$ cat src/rtl/mux_scan_ctrl.sv
// mux_scan_ctrl: serializes a 4-bit word through a 4:1 mux select sweep with framing strobes
module mux_scan_ctrl #(
  parameter int BIT_PERIOD = 1,
  parameter bit MSB_FIRST = 1'b0
) (
  input  logic       clk,
  input  logic       rst,
  input  logic       load_valid,
  input  logic [3:0] load_data,
  output logic       load_ready,
  input  logic       pause,
  output logic [1:0] sel,
  output logic [3:0] word,
  output logic       bit_valid,
  output logic       first_bit,
  output logic       last_bit,
  output logic       busy
);
  localparam int TW = BIT_PERIOD > 1 ? $clog2(BIT_PERIOD) : 1;
  localparam logic [TW-1:0] TMAX = TW'(BIT_PERIOD - 1);
  typedef enum logic {IDLE, SHIFT} state_t;
  state_t state, state_n;
  logic [1:0] idx, idx_n;
  logic [TW-1:0] tick, tick_n;
  logic [3:0] word_n;
  logic bit_end, accept;
  // state, bit index, tick and held word registers
  always_ff @(posedge clk) begin
    if (rst) begin
      state <= IDLE;
      idx <= 2'd0;
      tick <= '0;
      word <= 4'd0;
    end else begin
      state <= state_n;
      idx <= idx_n;
      tick <= tick_n;
      word <= word_n;
    end
  end
  // handshake, strobes and next-state; a load at the frame's final bit restarts without a gap
  always_comb begin
    busy = state == SHIFT;
    bit_valid = busy && !pause;
    bit_end = bit_valid && tick == TMAX;
    load_ready = !busy || (bit_end && idx == 2'd3);
    accept = load_valid && load_ready;
    first_bit = bit_valid && idx == 2'd0;
    last_bit = bit_valid && idx == 2'd3;
    sel = MSB_FIRST ? ~idx : idx;
    state_n = state;
    idx_n = idx;
    tick_n = tick;
    word_n = word;
    if (accept) begin
      state_n = SHIFT;
      idx_n = 2'd0;
      tick_n = '0;
      word_n = load_data;
    end else if (bit_end) begin
      tick_n = '0;
      idx_n = idx + 2'd1;
      state_n = idx == 2'd3 ? IDLE : SHIFT;
    end else if (bit_valid) begin
      tick_n = tick + 1'b1;
    end
  end
endmodule

$ cat config.mk
export PLATFORM = asap7
export DESIGN_NAME = mux_scan_ctrl
export DESIGN_NICKNAME = d
export VERILOG_FILES = /design/src/rtl/mux_scan_ctrl.sv
export SDC_FILE = /design/constraint.sdc
export NUM_CORES = 1
export LEC_CHECK = 0
export BUFFER_PORTS_ARGS = -buffer_cell BUFx2_ASAP7_75t_R
export CAP_MARGIN = 5
export CORE_ASPECT_RATIO = 1.25
export CORE_MARGIN = 0.5
export CORE_UTILIZATION = 44
export CORNER = BC
export CTS_BUF_LIST = BUFx16f_ASAP7_75t_R
export DETAILED_ROUTE_END_ITERATION = 16
export HOLD_SLACK_MARGIN = 2.0
export PLACE_DENSITY_LB_ADDON = 0.05
export RECOVER_POWER = 100
export SYNTH_ARGS = -nofsm -noshare
export SYNTH_HDL_FRONTEND = slang
export SYNTH_SLANG_ARGS = --single-unit
$ cat constraint.sdc
# times in ps, capacitances in fF
create_clock -name clk -period 220 [get_ports clk]
set_clock_uncertainty 5 [all_clocks]
set_input_delay 33 -clock clk [delete_from_list [all_inputs] [get_ports clk]]
set_output_delay 33 -clock clk [all_outputs]
set_load 0.5 [all_outputs]
# Yosys cells after proc, flatten, opt, wreduce, memory -nomap -nowiden
# Index checks and enable logic that the tools add are counted.
op_classes:
  n_addsub: 2
  n_eq_ne: 1
  mux: 3
  bitwise: 1
  n_reduce_logical: 13
op_table:
  columns: ["cell", "n"]
  rows:
  - ["$logic_and A1 B1 Y1", 6]
  - ["$mux W1", 3]
  - ["$reduce_or A3 Y1", 1]
  - ["$add A2 B1 Y2 const B", 1]
  - ["$eq A2 B2 Y1 const B", 1]
  - ["$logic_not A1 Y1", 2]
  - ["$logic_not A2 Y1", 1]
  - ["$reduce_bool A2 Y1", 1]
  - ["$reduce_or A2 Y1", 1]
  - ["$add A1 B1 Y1 const B", 1]
  - ["$logic_or A1 B1 Y1", 1]
  - ["$not A1 Y1", 1]
word_totals:
  regBits: 8
  output_inout_bits: 11
  word_cells: 24

# Longest topological paths before layout
# Gate-level depths: netlist of run 1.
depth:
  ltp_word: 7
  ltp_mapped: 4
  depth_no_buf: 3

# Least setup slack after synthesis of run 1
# OpenSTA, ideal clock, no wires.
synth_path:
  path_type: "reg2out"
  from: "reg idx[0], in the netlist sel[0]"
  to: "out load_ready"
  arrival_ps: 97.3
  required_time_ps: 182.0
  path_slack_ps: 84.7
  stages_incl_launch_ff: 3
  n_path_buf: 0
  cell_sequence: "DFFHQNx1 NOR2x1 AO31x2"
synth_via:
  elab_chain_len: 3
synth_rtl:
  columns: ["element", "line", "text"]
  rows:
  - ["start: declaration", "23", "logic [1:0] idx, idx_n;"]
  - ["start signal: assignment", "36", "idx <= idx_n;"]
  - ["$eq A2 B2 Y1", "46", "load_ready = !busy || (bit_end && idx == 2'd3);"]
  - ["$logic_and A1 B1 Y1", "46", null]
  - ["$logic_or A1 B1 Y1", "46", null]
  - ["end: declaration", "10", "output logic load_ready,"]
# No other way between the ends.

# Worst setup path in the final report of run 1
# Ends and elaborated chain as after synthesis.

==> results by stage, run 1 <==
Drt:
- In the detailed route, the total length drawn on M4 is 8 µm.
- The M2 routed wirelength after detailed routing is approximately 60 µm.
- The per-cell routed wire length is 1.372 µm.
- The vias per cell is about 5.6.
- Detailed routing placed a total of a little under 90 µm of wire on M3.
- The detailed router placed between 600 and 700 vias in this run.
- The residual DRC count is 0.
- Routed signal wires occupy layers up through M5.
- Before antenna repair, the detailed router went through 2 iterations.
- After the first detailed-routing iteration, the DRC count stood at 3.
- Wires add up to between 150 and 200 µm.
- Once detail routing completed, the nets flagged for antenna violations numbered 0.

Power:
- IR analysis of the VDD net gives a maximum drop of just under 8000 µV.
- The power density over cell area is approximately 20000 nW/µm².
- Total power for the finished layout comes to about 250 µW.
- In this run the static leakage power is slightly above 7 nW.

CTS:
- The number of buffers inserted for hold repair after clock tree synthesis is 0.
- Clock tree synthesis inserted a total of 3 buffers.
- The register clock-pin slew on the reported worst setup and hold paths is roughly 5.7 ps.
- The post-cts sizing count is 0.
- Buffers added to address setup during post-CTS repair amount to 0.
- The cell at the root of the clock tree is BUFx16f_ASAP7_75t_R.
- In this run the number of H-tree levels came out at 1.
- The number of buffers on the longest clock path is 2.
- TritonCTS built the clock tree.
- The CTS sink count is 8.
- The clock reaches the later pin of the worst-skew pair after approximately 27 ps.

Floorplan:
- The total area inside the core boundary comes to 21.05 µm².
- The floorplan step set the die height to 6.200 µm.
- The die covers around 32 µm².
- The die is approximately 5.2 µm wide.
- The floorplan has 19 rows.
- The initial core utilization is 45.22%.
- The I/O pin total is 19.

Layout:
- The filler cell count is 123.
- The top cell types in the final layout, fill and taps aside, are 18 x BUFx2_ASAP7_75t_R, 10 x INVx1_ASAP7_75t_R, 8 x DFFHQNx1_ASAP7_75t_R, 6 x OR3x1_ASAP7_75t_R, 5 x AO31x2_ASAP7_75t_R.
- In the final design database the tool counted 93 nets.
- Relative to the synthesized area, the layout overhead comes to 28.17%.
- The library cell used most frequently in the layout, excluding fill and tap cells, is BUFx2_ASAP7_75t_R.
- The share of layout cells above drive strength 1 is around 45%.
- The final core area utilization is 57.96%.
- The multi-input gate area in the final layout is a little over 6 µm².
- The combined flip-flop and latch cell area is 2.333 µm².
- The number of antenna diodes in the final layout is 0.

STA:
- The final count of hold timing violations was 0.
- Setup repair after global routing left no endpoint under its margin.
- The worst-margin pin slew is roughly 64 ps.
- The post-route fraction of the period consumed by the critical path is 84.79%.
- After layout, the minimum clock period comes to 186.5 ps.
- Timing would allow up to around 5.4 GHz.
- After routing, the total negative slack on setup checks comes to 0 ps.
- The number of pins with negative max-slew slack in the final report is 0.
- Setup violations remaining at the end of the flow were counted as 0.
- Headroom to the max-slew limit came out at 80.08%.

Logic synthesis:
- In this run, synthesis produced a sequential element count of 8.
- The proportion of netlist area held by the largest area contributor is roughly 25%.
- The post-synthesis net count is 75.
- In the post-synthesis netlist, the biggest area contributors are DFFHQNx1_ASAP7_75t_R 25%, AO31x2_ASAP7_75t_R 12%, OA31x2_ASAP7_75t_R 9.2%.
- The synthesized netlist contains 21 unique library cells.
- For this run, the number of Yosys warnings is 1.
- After synthesis, the share of flip-flops with an asynchronous set or reset is 0%.
- A synthesized cell averages about 0.14 µm².
- The largest total area in the synthesized netlist belongs to DFFHQNx1_ASAP7_75t_R.
- Of the synthesized area, sequential elements account for 24.50%.
- The predominant post-synthesis flop cell is DFFHQNx1_ASAP7_75t_R.
- After synthesis the cells add up to about 9.5 µm².
- The post-synthesis cell count is 67.

Global route:
- In the global route stage, overall resource usage came out at between 7 and 8%.
- The first global-routing pass estimated approximately 270 µm of wire.
- Entering global routing, the biggest net connects 21 pins.
- The via count of the first global-routing pass was just under 700.
- The sum of overflow across all layers after global routing is 0.

Critical path:
- The arrival time reported for the critical path endpoint is 149 ps.
- The kind of critical path is reg2out.
- The type of element launching the critical path is a register.
- In this run the worst path has a maximum fanout of 6.
- The required time of the critical path is ~180 ps.
- The worst setup path is captured at an output port.

Run:
- The total of max-cap violations is 0.

Placed design:
- The placed wire-length estimate after detailed placement is around 130 µm.
- Routability-driven placement finished with a final weighted congestion of about 0.5.
- The count of buffers inserted at the top-level ports is 18.

Run status:
- The flow ran to the end, and the final reports show no timing, DRC or antenna violations.

Worst hold path:
- The worst hold path class is in2reg.
==> worst max-delay path, cell delays in order (launching register included) <==
cell,delay [ps]
DFFHQNx1_ASAP7_75t_R,48
NOR2x1_ASAP7_75t_R,30
AO31x2_ASAP7_75t_R,26
BUFx2_ASAP7_75t_R,15
==> flip-flops by register name, indices dropped and copies added (netlist names) <==
name / flops
busy: 1
word: 4
sel: 2
tick: 1
==> stage by stage <==
stage	hold WS (ps)	instance area, µm²	setup slack [ps]	instances
floorplan	37.91	9.521	84.70	67
global placement	51.04	11.27	63.94	118
detailed placement	51.70	11.27	64.48	118
CTS	23.80	12.23	34.95	121
global route	25.09	12.20	30.65	121
finish	24.50	12.20	33.46	121
==> cells in the mapped netlist (3+ instances only) <==
master and instances:
OR5x1_ASAP7_75t_R 4, NAND2x1_ASAP7_75t_R 4, NAND3x1_ASAP7_75t_R 4, INVx1_ASAP7_75t_R 8
OR3x4_ASAP7_75t_R 4, AO31x2_ASAP7_75t_R 5, DFFHQNx1_ASAP7_75t_R 8, OA31x2_ASAP7_75t_R 4
BUFx6f_ASAP7_75t_R 4, OR3x1_ASAP7_75t_R 6, NOR2x1_ASAP7_75t_R 3
==> metal layers <==
metal	vias to the layer above	GRT usage, %
M7	-	0
M6	0	0
M5	0	4.818
M4	15	2.510
M3	32	16.06
M2	357	12.87
M1	276	-
==> cell families (layout without fill, tap and decap cells) <==
logic type	count (synthesis)	in the layout	share of synthesized area, %
flops	8	8	24.50
simple gates	29	29	33.23
compound gates	15	15	30.32
buf+inv	15	31	11.94
==> final timing paths <==
check                                start          to  slack (ps)  cells after the start
worst min-delay path            load_valid        tick          25                      2
worst min register to register        busy        tick          51                      1
worst max register to register        tick     word[0]          60                      3
worst max-delay path                sel[0]  load_ready          33                      3
==> where the power goes <==
part           switching, mW  internal (mW)
logic                 0.0140         0.0137
clock network         0.0305          0.124
registers            0.00417         0.0595
total                 0.0487          0.197
==> cell type report <==
cell class                 count  area share [%]
clock buffer                   3           7.885
inverter                      10           3.584
multi-input combinational     44           49.58
sequential                     8           19.12
tap                           38           9.080
timing repair buffer          18           10.75
No activity file was read; power rests on OpenSTA's default activity.
==> inputs of run 2 (changes only) <==
==> constraint.sdc (replaced) <==
# times in ps, capacitances in fF
create_clock -name clk -period 169 [get_ports clk]
set_clock_uncertainty 5 [all_clocks]
set_input_delay 25.35 -clock clk [delete_from_list [all_inputs] [get_ports clk]]
set_output_delay 25.35 -clock clk [all_outputs]
set_load 0.5 [all_outputs]
==> run 2 against run 1 <==
Compared with the run above: clock-buffer cell count unchanged; critical path depth unchanged; via count up 5.1%; final area up 3.3%; die area unchanged; sequential share of layout area down 0.62 points; routed wire length up 1.8%; worst hold slack worse by 6.4 ps; cell count up 4.1%; worst setup slack worse by 29 ps; total power up 31%; critical endpoint unchanged; largest power group unchanged; highest routed layer unchanged.
==> results by stage, run 2 (synthesis gave the netlist of run 1 again) <==
Layout:
- Leaving out fill and tap cells, the most frequent cell in the layout is BUFx2_ASAP7_75t_R.
- The area overhead of the layout relative to synthesis is 32.46%.
- The filler cell count is 126.
- The final-stage net count is roughly 100.
- The number of antenna diodes in the final layout is 0.
- The top cell types in the final layout, fill and taps aside, are 20 x BUFx2_ASAP7_75t_R, 10 x INVx1_ASAP7_75t_R, 8 x DFFHQNx1_ASAP7_75t_R, 6 x OR3x1_ASAP7_75t_R, 5 x AO31x2_ASAP7_75t_R.
- The number of standard cells in the layout, taps in and fillers out is approximately 130.
- The register with the most flip-flops in the layout has 4 of them.
- The share of layout cells above drive strength 1 is 47.73%.
- The register containing the most flip-flops in the final layout is word.

Floorplan:
- For this design the top-level I/O count stands at 19.
- The die footprint is between 30 and 40 µm².
- The floorplan die height is 6.200 µm.
- The floorplan has 19 rows.
- The initial utilization of the core area, before any placement, comes to approximately 45%.
- The floorplan step defined a core boundary enclosing 21.05 µm².
- The die outline width is between 5 and 6 µm.

Power:
- The internal power consumption is ~260 µW.
- The worst-case vdd ir drop is 21580 µV.
- The clock network burns 62.3% of the power.
- The portion of total power attributed to combinational logic is approximately an eighth.
- In this run switching power makes up ~20% of total power.
- The static power due to leakage is around 7.6 nW.
- The register share of total power is around 25%.
- For this design the total switching power over the nets is 63.08 µW.
- Dividing total power by cell area gives a power density of roughly 25000 nW/µm².
- The overall power after layout is ~320 µW.

Global route:
- Global routing consumed, over all layers together, under 10% of the routing resources.
- The first global-routing pass estimated ~280 µm of wire.
- Entering global routing, the biggest net connects 21 pins.
- After global routing the overflow that remains totals 0.
- The via count of the first global-routing pass is between 600 and 700.

Drt:
- After detailed routing, the M4 layer carries around 10 µm of wire.
- The remaining antenna violation count is 0.
- After the first detailed-routing iteration, the DRC count stood at 14.
- Dividing the detail-routed wire length by the instance count gives ~1.3 µm.
- After detailed routing, the number of vias per cell comes to about 5.7.
- The overall routed net length is 169 µm.
- The detailed-routing iteration count for the pre-antenna-repair pass is 2.
- The residual DRC count is 0.
- The final route contains roughly 720 vias.
- After detailed routing, the wire length on M2 is around 63 µm.
- The total M3 wirelength after detailed routing is about 89 µm.

Critical path:
- The arrival time reported for the critical path endpoint is 134 ps.
- The biggest fanout along the worst timing path is 6.
- The origin of the critical flop-to-flop path is busy.
- For flop-to-flop paths, the worst setup slack is approximately 23 ps.
- The endpoint identified for the worst register-to-register timing path is word[2].
- In this run the worst setup path begins at sel[0].
- The required time of the critical path is between 100 and 150 ps.
- The depth of the most critical reg-to-reg path is 4.
- The termination of the worst setup path is load_ready.
- The critical path in this run is classified as reg2out.
- The type of element launching the critical path is a register.
- The type of element capturing the critical path is an output port.

Placed design:
- The count of buffers inserted at the top-level ports is 18.
- The post-placement cell count is around 120.
- The placed wire-length estimate after detailed placement is 121.9 µm.
- The congestion estimate from routability-driven global placement came to 0.4995.

STA:
- In the final timing run, aggregate negative setup slack is 0 ps.
- For this run, the top clock speed supported by timing is 6.088 GHz.
- The final count of hold timing violations is 0.
- The post-layout minimum cycle time is 164.2 ps.
- The worst-margin pin slew is a little under 60 ps.
- The worst relative slew slack is 81.77%.
- Dividing the final minimum period by the clock period gives roughly 100%.
- The number of pins with negative max-slew slack in the final report was 0.
- The count of final setup violators is 0.
- Setup repair after global routing left no endpoint under its margin.

CTS:
- The clock tree from TritonCTS is built.
- CTS built an H-tree with a depth of 1.
- Counting every sink on the clock net gives 8.
- Clock-pin slew was measured on the worst setup and hold paths at 6 ps.
- The number of buffers inserted for hold repair after clock tree synthesis is 0.
- The CTS buffer count is 3.
- The clock latency on the worst-skew pair is 27 ps.
- The cell at the root of the clock tree is BUFx16f_ASAP7_75t_R.
- The number of buffers on the longest clock path is 2.

Worst hold path:
- The path class of the tightest hold or removal check is in2reg.
- The worst hold path begins at load_valid.

Run status:
- The flow ran to the end, and the final reports show no timing, DRC or antenna violations.

Run:
- The total of max-cap violations is 0.
[run 2: cell count changes in the layout (fill, tap and decap cells not counted)]
cell,change
BUFx3_ASAP7_75t_R,+3
BUFx2_ASAP7_75t_R,+2
[run 2: power groups by stage]
stage          Clock (mW)  Combinational, mW  Sequential [mW]
3_5_place_dp            0             0.0371           0.0840
4_1_cts             0.201             0.0373           0.0832
5_1_grt             0.204             0.0411           0.0820
3_3_place_gp            0             0.0371           0.0841
6_report            0.200             0.0394           0.0817
2_1_floorplan           0             0.0306           0.0816
[run 2: how the worst min path moves through the flow]
stage,end,slack (ps),cells after the start
after floorplan,tick,30,2
after global placement,tick,46,2
after detailed placement,tick,45,2
after CTS,tick,18,2
after global routing,tick,19,2
final,tick,18,2
[run 2: stage by stage]
step                hold WS, ps  area, µm²  setup WS (ps)  utilization, %
CTS                       17.81      12.51         0.3339           59.42
global placement          45.69      11.53          24.63           54.78
floorplan                 30.26      9.521          35.19               -
detailed placement        45.45      11.53          23.55           54.78
finish                    18.14      12.61          4.750           59.90
global route              18.91      12.61         0.5144           59.90
[run 2: what timing repair did]
item	CTS	global route
setup buffers	0	2
gates resized for setup	1	0
hold endpoints to repair	0	0
endpoints found under the setup margin	3	2
[run 2: area by class of cell]
class | count | area, µm² | share of cell area (%)
tap | 38 | 1.108 | 8.786
sequential | 8 | 2.333 | 18.50
inverter | 10 | 0.4374 | 3.468
multi-input combinational | 44 | 6.051 | 47.98
timing repair buffer | 23 | 1.720 | 13.64
clock buffer | 3 | 0.9623 | 7.630
[run 2: metal layers]
| layer | track usage, % | vias to the layer above | part of all wire, % |
|---|---|---|---|
| M7 | 0 | - | 0 |
| M2 | 14.32 | 384 | 37 |
| M4 | 3.567 | 12 | 5.9 |
| M5 | 2.920 | 0 | 3.0 |
| M3 | 15.09 | 33 | 53 |
| M1 | - | 286 | - |
| M6 | 0 | 0 | 0 |
[run 2: critical path: stages, from the launching register on]
cell	delay (ps)
DFFHQNx1_ASAP7_75t_R	49
NOR2x1_ASAP7_75t_R	19
AO31x2_ASAP7_75t_R	22
BUFx2_ASAP7_75t_R	15
==> inputs of run 3 (changes only) <==
--- a/config.mk
+++ b/config.mk
@@ -9,7 +9,7 @@
 export CAP_MARGIN = 5
 export CORE_ASPECT_RATIO = 1.25
 export CORE_MARGIN = 0.5
-export CORE_UTILIZATION = 44
+export CORE_UTILIZATION = 47
 export CORNER = BC
 export CTS_BUF_LIST = BUFx16f_ASAP7_75t_R
 export DETAILED_ROUTE_END_ITERATION = 16
==> run 3 against run 2 <==
Compared with the run above: critical path depth unchanged; clock power about the same; sequential cell count unchanged; worst setup slack improved by 0.69 ps; total power increased by 0.59%; largest power group unchanged; routed wire length decreased by 0.59%; worst hold slack got worse by 2.1 ps; global-route usage increased by 0.82 points; fmax increased by 0.42%; sequential share of layout area increased by 0.064 points; cell count decreased by 1.6%; clock-buffer cell count unchanged.
==> results by stage, run 3 (synthesis gave the netlist of run 1 again) <==
Power:
- The clock share of power is a little over three fifths.
- The switching share of power is 20.12%.
- In this run the power density over the cells is about 26000 nW/µm².
- For this design the total switching power over the nets is ~65 µW.
- The internal power of the cells totals between 200 and 300 µW.
- Across the VDD grid, the largest voltage drop is roughly 11000 µV.
- The register share of total power is between 20% and 30%.
- The portion of total power attributed to combinational logic is around 12%.
- The static power due to leakage is about 7.6 nW.

STA:
- Setup repair after global routing left no endpoint under its margin.
- The worst-margin pin slew is ~59 ps.
- Subtracting the final worst setup slack from the clock period gives approximately 160 ps.
- The setup TNS after final layout is 0 ps.
- In the finished design, the share of the clock period the worst path needs comes to between 90% and 100%.
- In this run the tightest slew margin relative to its limit is 81.49%.
- The count of final setup violators is 0.
- The final count of hold timing violations is 0.
- The maximum operating frequency is around 6.1 GHz.
- The number of pins with negative max-slew slack in the final report is 0.

Layout:
- 0 antenna diodes ended up in the layout.
- The register containing the most flip-flops in the final layout is word.
- The number of flip-flops under the largest register name is 4.
- The most common cell after layout, fill and taps aside is BUFx2_ASAP7_75t_R.
- The area overhead of the layout relative to synthesis is 32.00%.
- The final layout contains between 90 and 100 nets.
- Of the cells placed in the final design, the portion with a size suffix greater than 1 is around 50%.
- The cell area after layout is 12.57 µm².
- In the layout the commonest cells are 20 x BUFx2_ASAP7_75t_R, 9 x INVx1_ASAP7_75t_R, 8 x DFFHQNx1_ASAP7_75t_R, 6 x OR3x1_ASAP7_75t_R, 5 x AO31x2_ASAP7_75t_R.

CTS:
- In this run the number of H-tree levels came out at 1.
- For this design, the sink count on the clock tree is 8.
- The cell at the root of the clock tree is BUFx16f_ASAP7_75t_R.
- After clock tree synthesis, the clock-pin slew on the worst setup and hold paths is just under 6 ps.
- The number of clock buffers added by TritonCTS is 3.
- The clock tree from TritonCTS is built.
- The number of buffers on the longest clock path is 2.
- The clock latency on the worst-skew pair is around 27 ps.

Drt:
- The detailed-routing iteration count for the pre-antenna-repair pass is 2.
- In this run, the number of DRC markers left after iteration 0 of detailed routing was 5.
- The count of nets left with antenna violations once routing finished came out at 0.
- Dividing the detail-routed wire length by the instance count gives ~1.4 µm.
- Across all layers, the routed design uses between 700 and 800 vias.
- After detailed routing, the number of remaining DRC violations is 0.
- The vias per cell is 5.766.
- The overall routed net length is 168 µm.

Critical path:
- The destination of the worst register-to-register timing path is word[1].
- Along the worst path, the maximum fanout reaches 6.
- The setup slack of the most critical reg-to-reg path is roughly 22 ps.
- The startpoint identified for the worst register-to-register timing path is busy.
- The arrival time reported for the critical path endpoint is between 100 and 150 ps.
- The worst setup path is launched from a register.
- Counting cells, the worst reg-to-reg path comes to 4.
- The required time of the critical path is between 100 and 150 ps.
- STA classifies the critical path endpoint as an output port.
- The critical path starts at sel[0].
- The kind of critical path is reg2out.

Placed design:
- The placed instances occupy a cell area of 11.47 µm².
- The count of buffers inserted at the top-level ports is 18.
- The placed wire-length estimate after detailed placement is ~120 µm.
- The final weighted congestion in routability-driven placement is 0.5004.

Global route:
- The overall routing resource usage is a little over 8%.
- The sum of overflow across all layers after global routing is 0.
- The via count of the first global-routing pass is a little over 700.
- The pin count of the biggest net entering global routing is 21.
- The first global-routing pass estimated ~270 µm of wire.

Floorplan:
- The floorplan step defined a die boundary enclosing slightly above 30 µm².
- The die outline width is approximately 5 µm.
- Once the floorplan was initialized, standard cells occupied 49.70% of the core.
- The floorplan die height is between 6 and 7 µm.
- The number of core rows is 18.
- Pin placement for this block handled 19 I/O pins.
- In this run the standard cell core region covers between 15 and 20 µm².

Worst hold path:
- For hold timing, the worst endpoint is tick.
- The beginning of the worst hold path is load_valid.
- The worst hold path class is in2reg.
- Along the worst hold path, the cell count comes to 2.

Run:
- Across the run, the number of max-cap violations was 0.

Run status:
- The run finished with clean final reports.
==> run 3: changes by cell type in the layout (fill, tap and decap cells not counted) <==
| cell | previous run | this run |
|---|---|---|
| INVx1_ASAP7_75t_R | 10 | 9 |
| INVx2_ASAP7_75t_R | 0 | 1 |
==> run 3: how the worst max path moves through the flow <==
| stage | to | slack, ps | cells past startpoint |
|---|---|---|---|
| after floorplan | word[1] | 35 | 3 |
| after global placement | last_bit | 24 | 3 |
| after detailed placement | last_bit | 23 | 3 |
| after CTS | load_ready | 6 | 3 |
| after global routing | load_ready | 2 | 3 |
| final | load_ready | 5 | 3 |
==> run 3: per-stage QoR <==
stage / worst slack, ps / power (mW) / std cells / hold WS, ps / utilization [%]
2_1_floorplan: 35.19 / 0.1122 / 67 / 30.26 / -
3_3_place_gp: 24.07 / 0.1212 / 119 / 44.61 / 59.89
3_5_place_dp: 23.35 / 0.1211 / 119 / 44.25 / 59.89
4_1_cts: 5.583 / 0.3249 / 124 / 15.51 / 65.91
5_1_grt: 2.121 / 0.3294 / 124 / 17.46 / 65.60
6_report: 5.438 / 0.3231 / 124 / 16.08 / 65.60
==> run 3: power groups by stage <==
stage                     logic, mW  registers (mW)  clock network [mW]
after detailed placement     0.0372          0.0839                   0
after CTS                    0.0402          0.0820               0.203
after global routing         0.0412          0.0820               0.206
final                        0.0394          0.0818               0.202
after global placement       0.0372          0.0840                   0
after floorplan              0.0306          0.0816                   0
==> run 3: area by class of cell <==
cell class | count | area [µm²]
Clock buffer | 3 | 0.9623
Fill cell | 110 | 6.590
Inverter | 10 | 0.4520
Multi-Input combinational cell | 44 | 6.051
Sequential cell | 8 | 2.333
Tap cell | 36 | 1.050
Timing Repair Buffer | 23 | 1.720
==> run 3: metal layers <==
metal | GRT usage (%) | vias up | routed length, µm
M7 | 0 | - | 0
M6 | 0 | 0 | 0
M5 | 4.198 | 0 | 8
M4 | 4.328 | 15 | 14
M3 | 15.98 | 45 | 89
M2 | 15.66 | 369 | 55
M1 | - | 286 | -
==> run 3: what timing repair did <==
action	CTS	global route
hold buffers	0	0
setup buffers	2	0
gates resized for setup	1	0
endpoints found under the setup margin	3	0
==> run 3: worst max-delay path, stage by stage (launching register included) <==
cell                  delay, ps
DFFHQNx1_ASAP7_75t_R         49
NOR2x1_ASAP7_75t_R           18
AO31x2_ASAP7_75t_R           22
BUFx2_ASAP7_75t_R            16
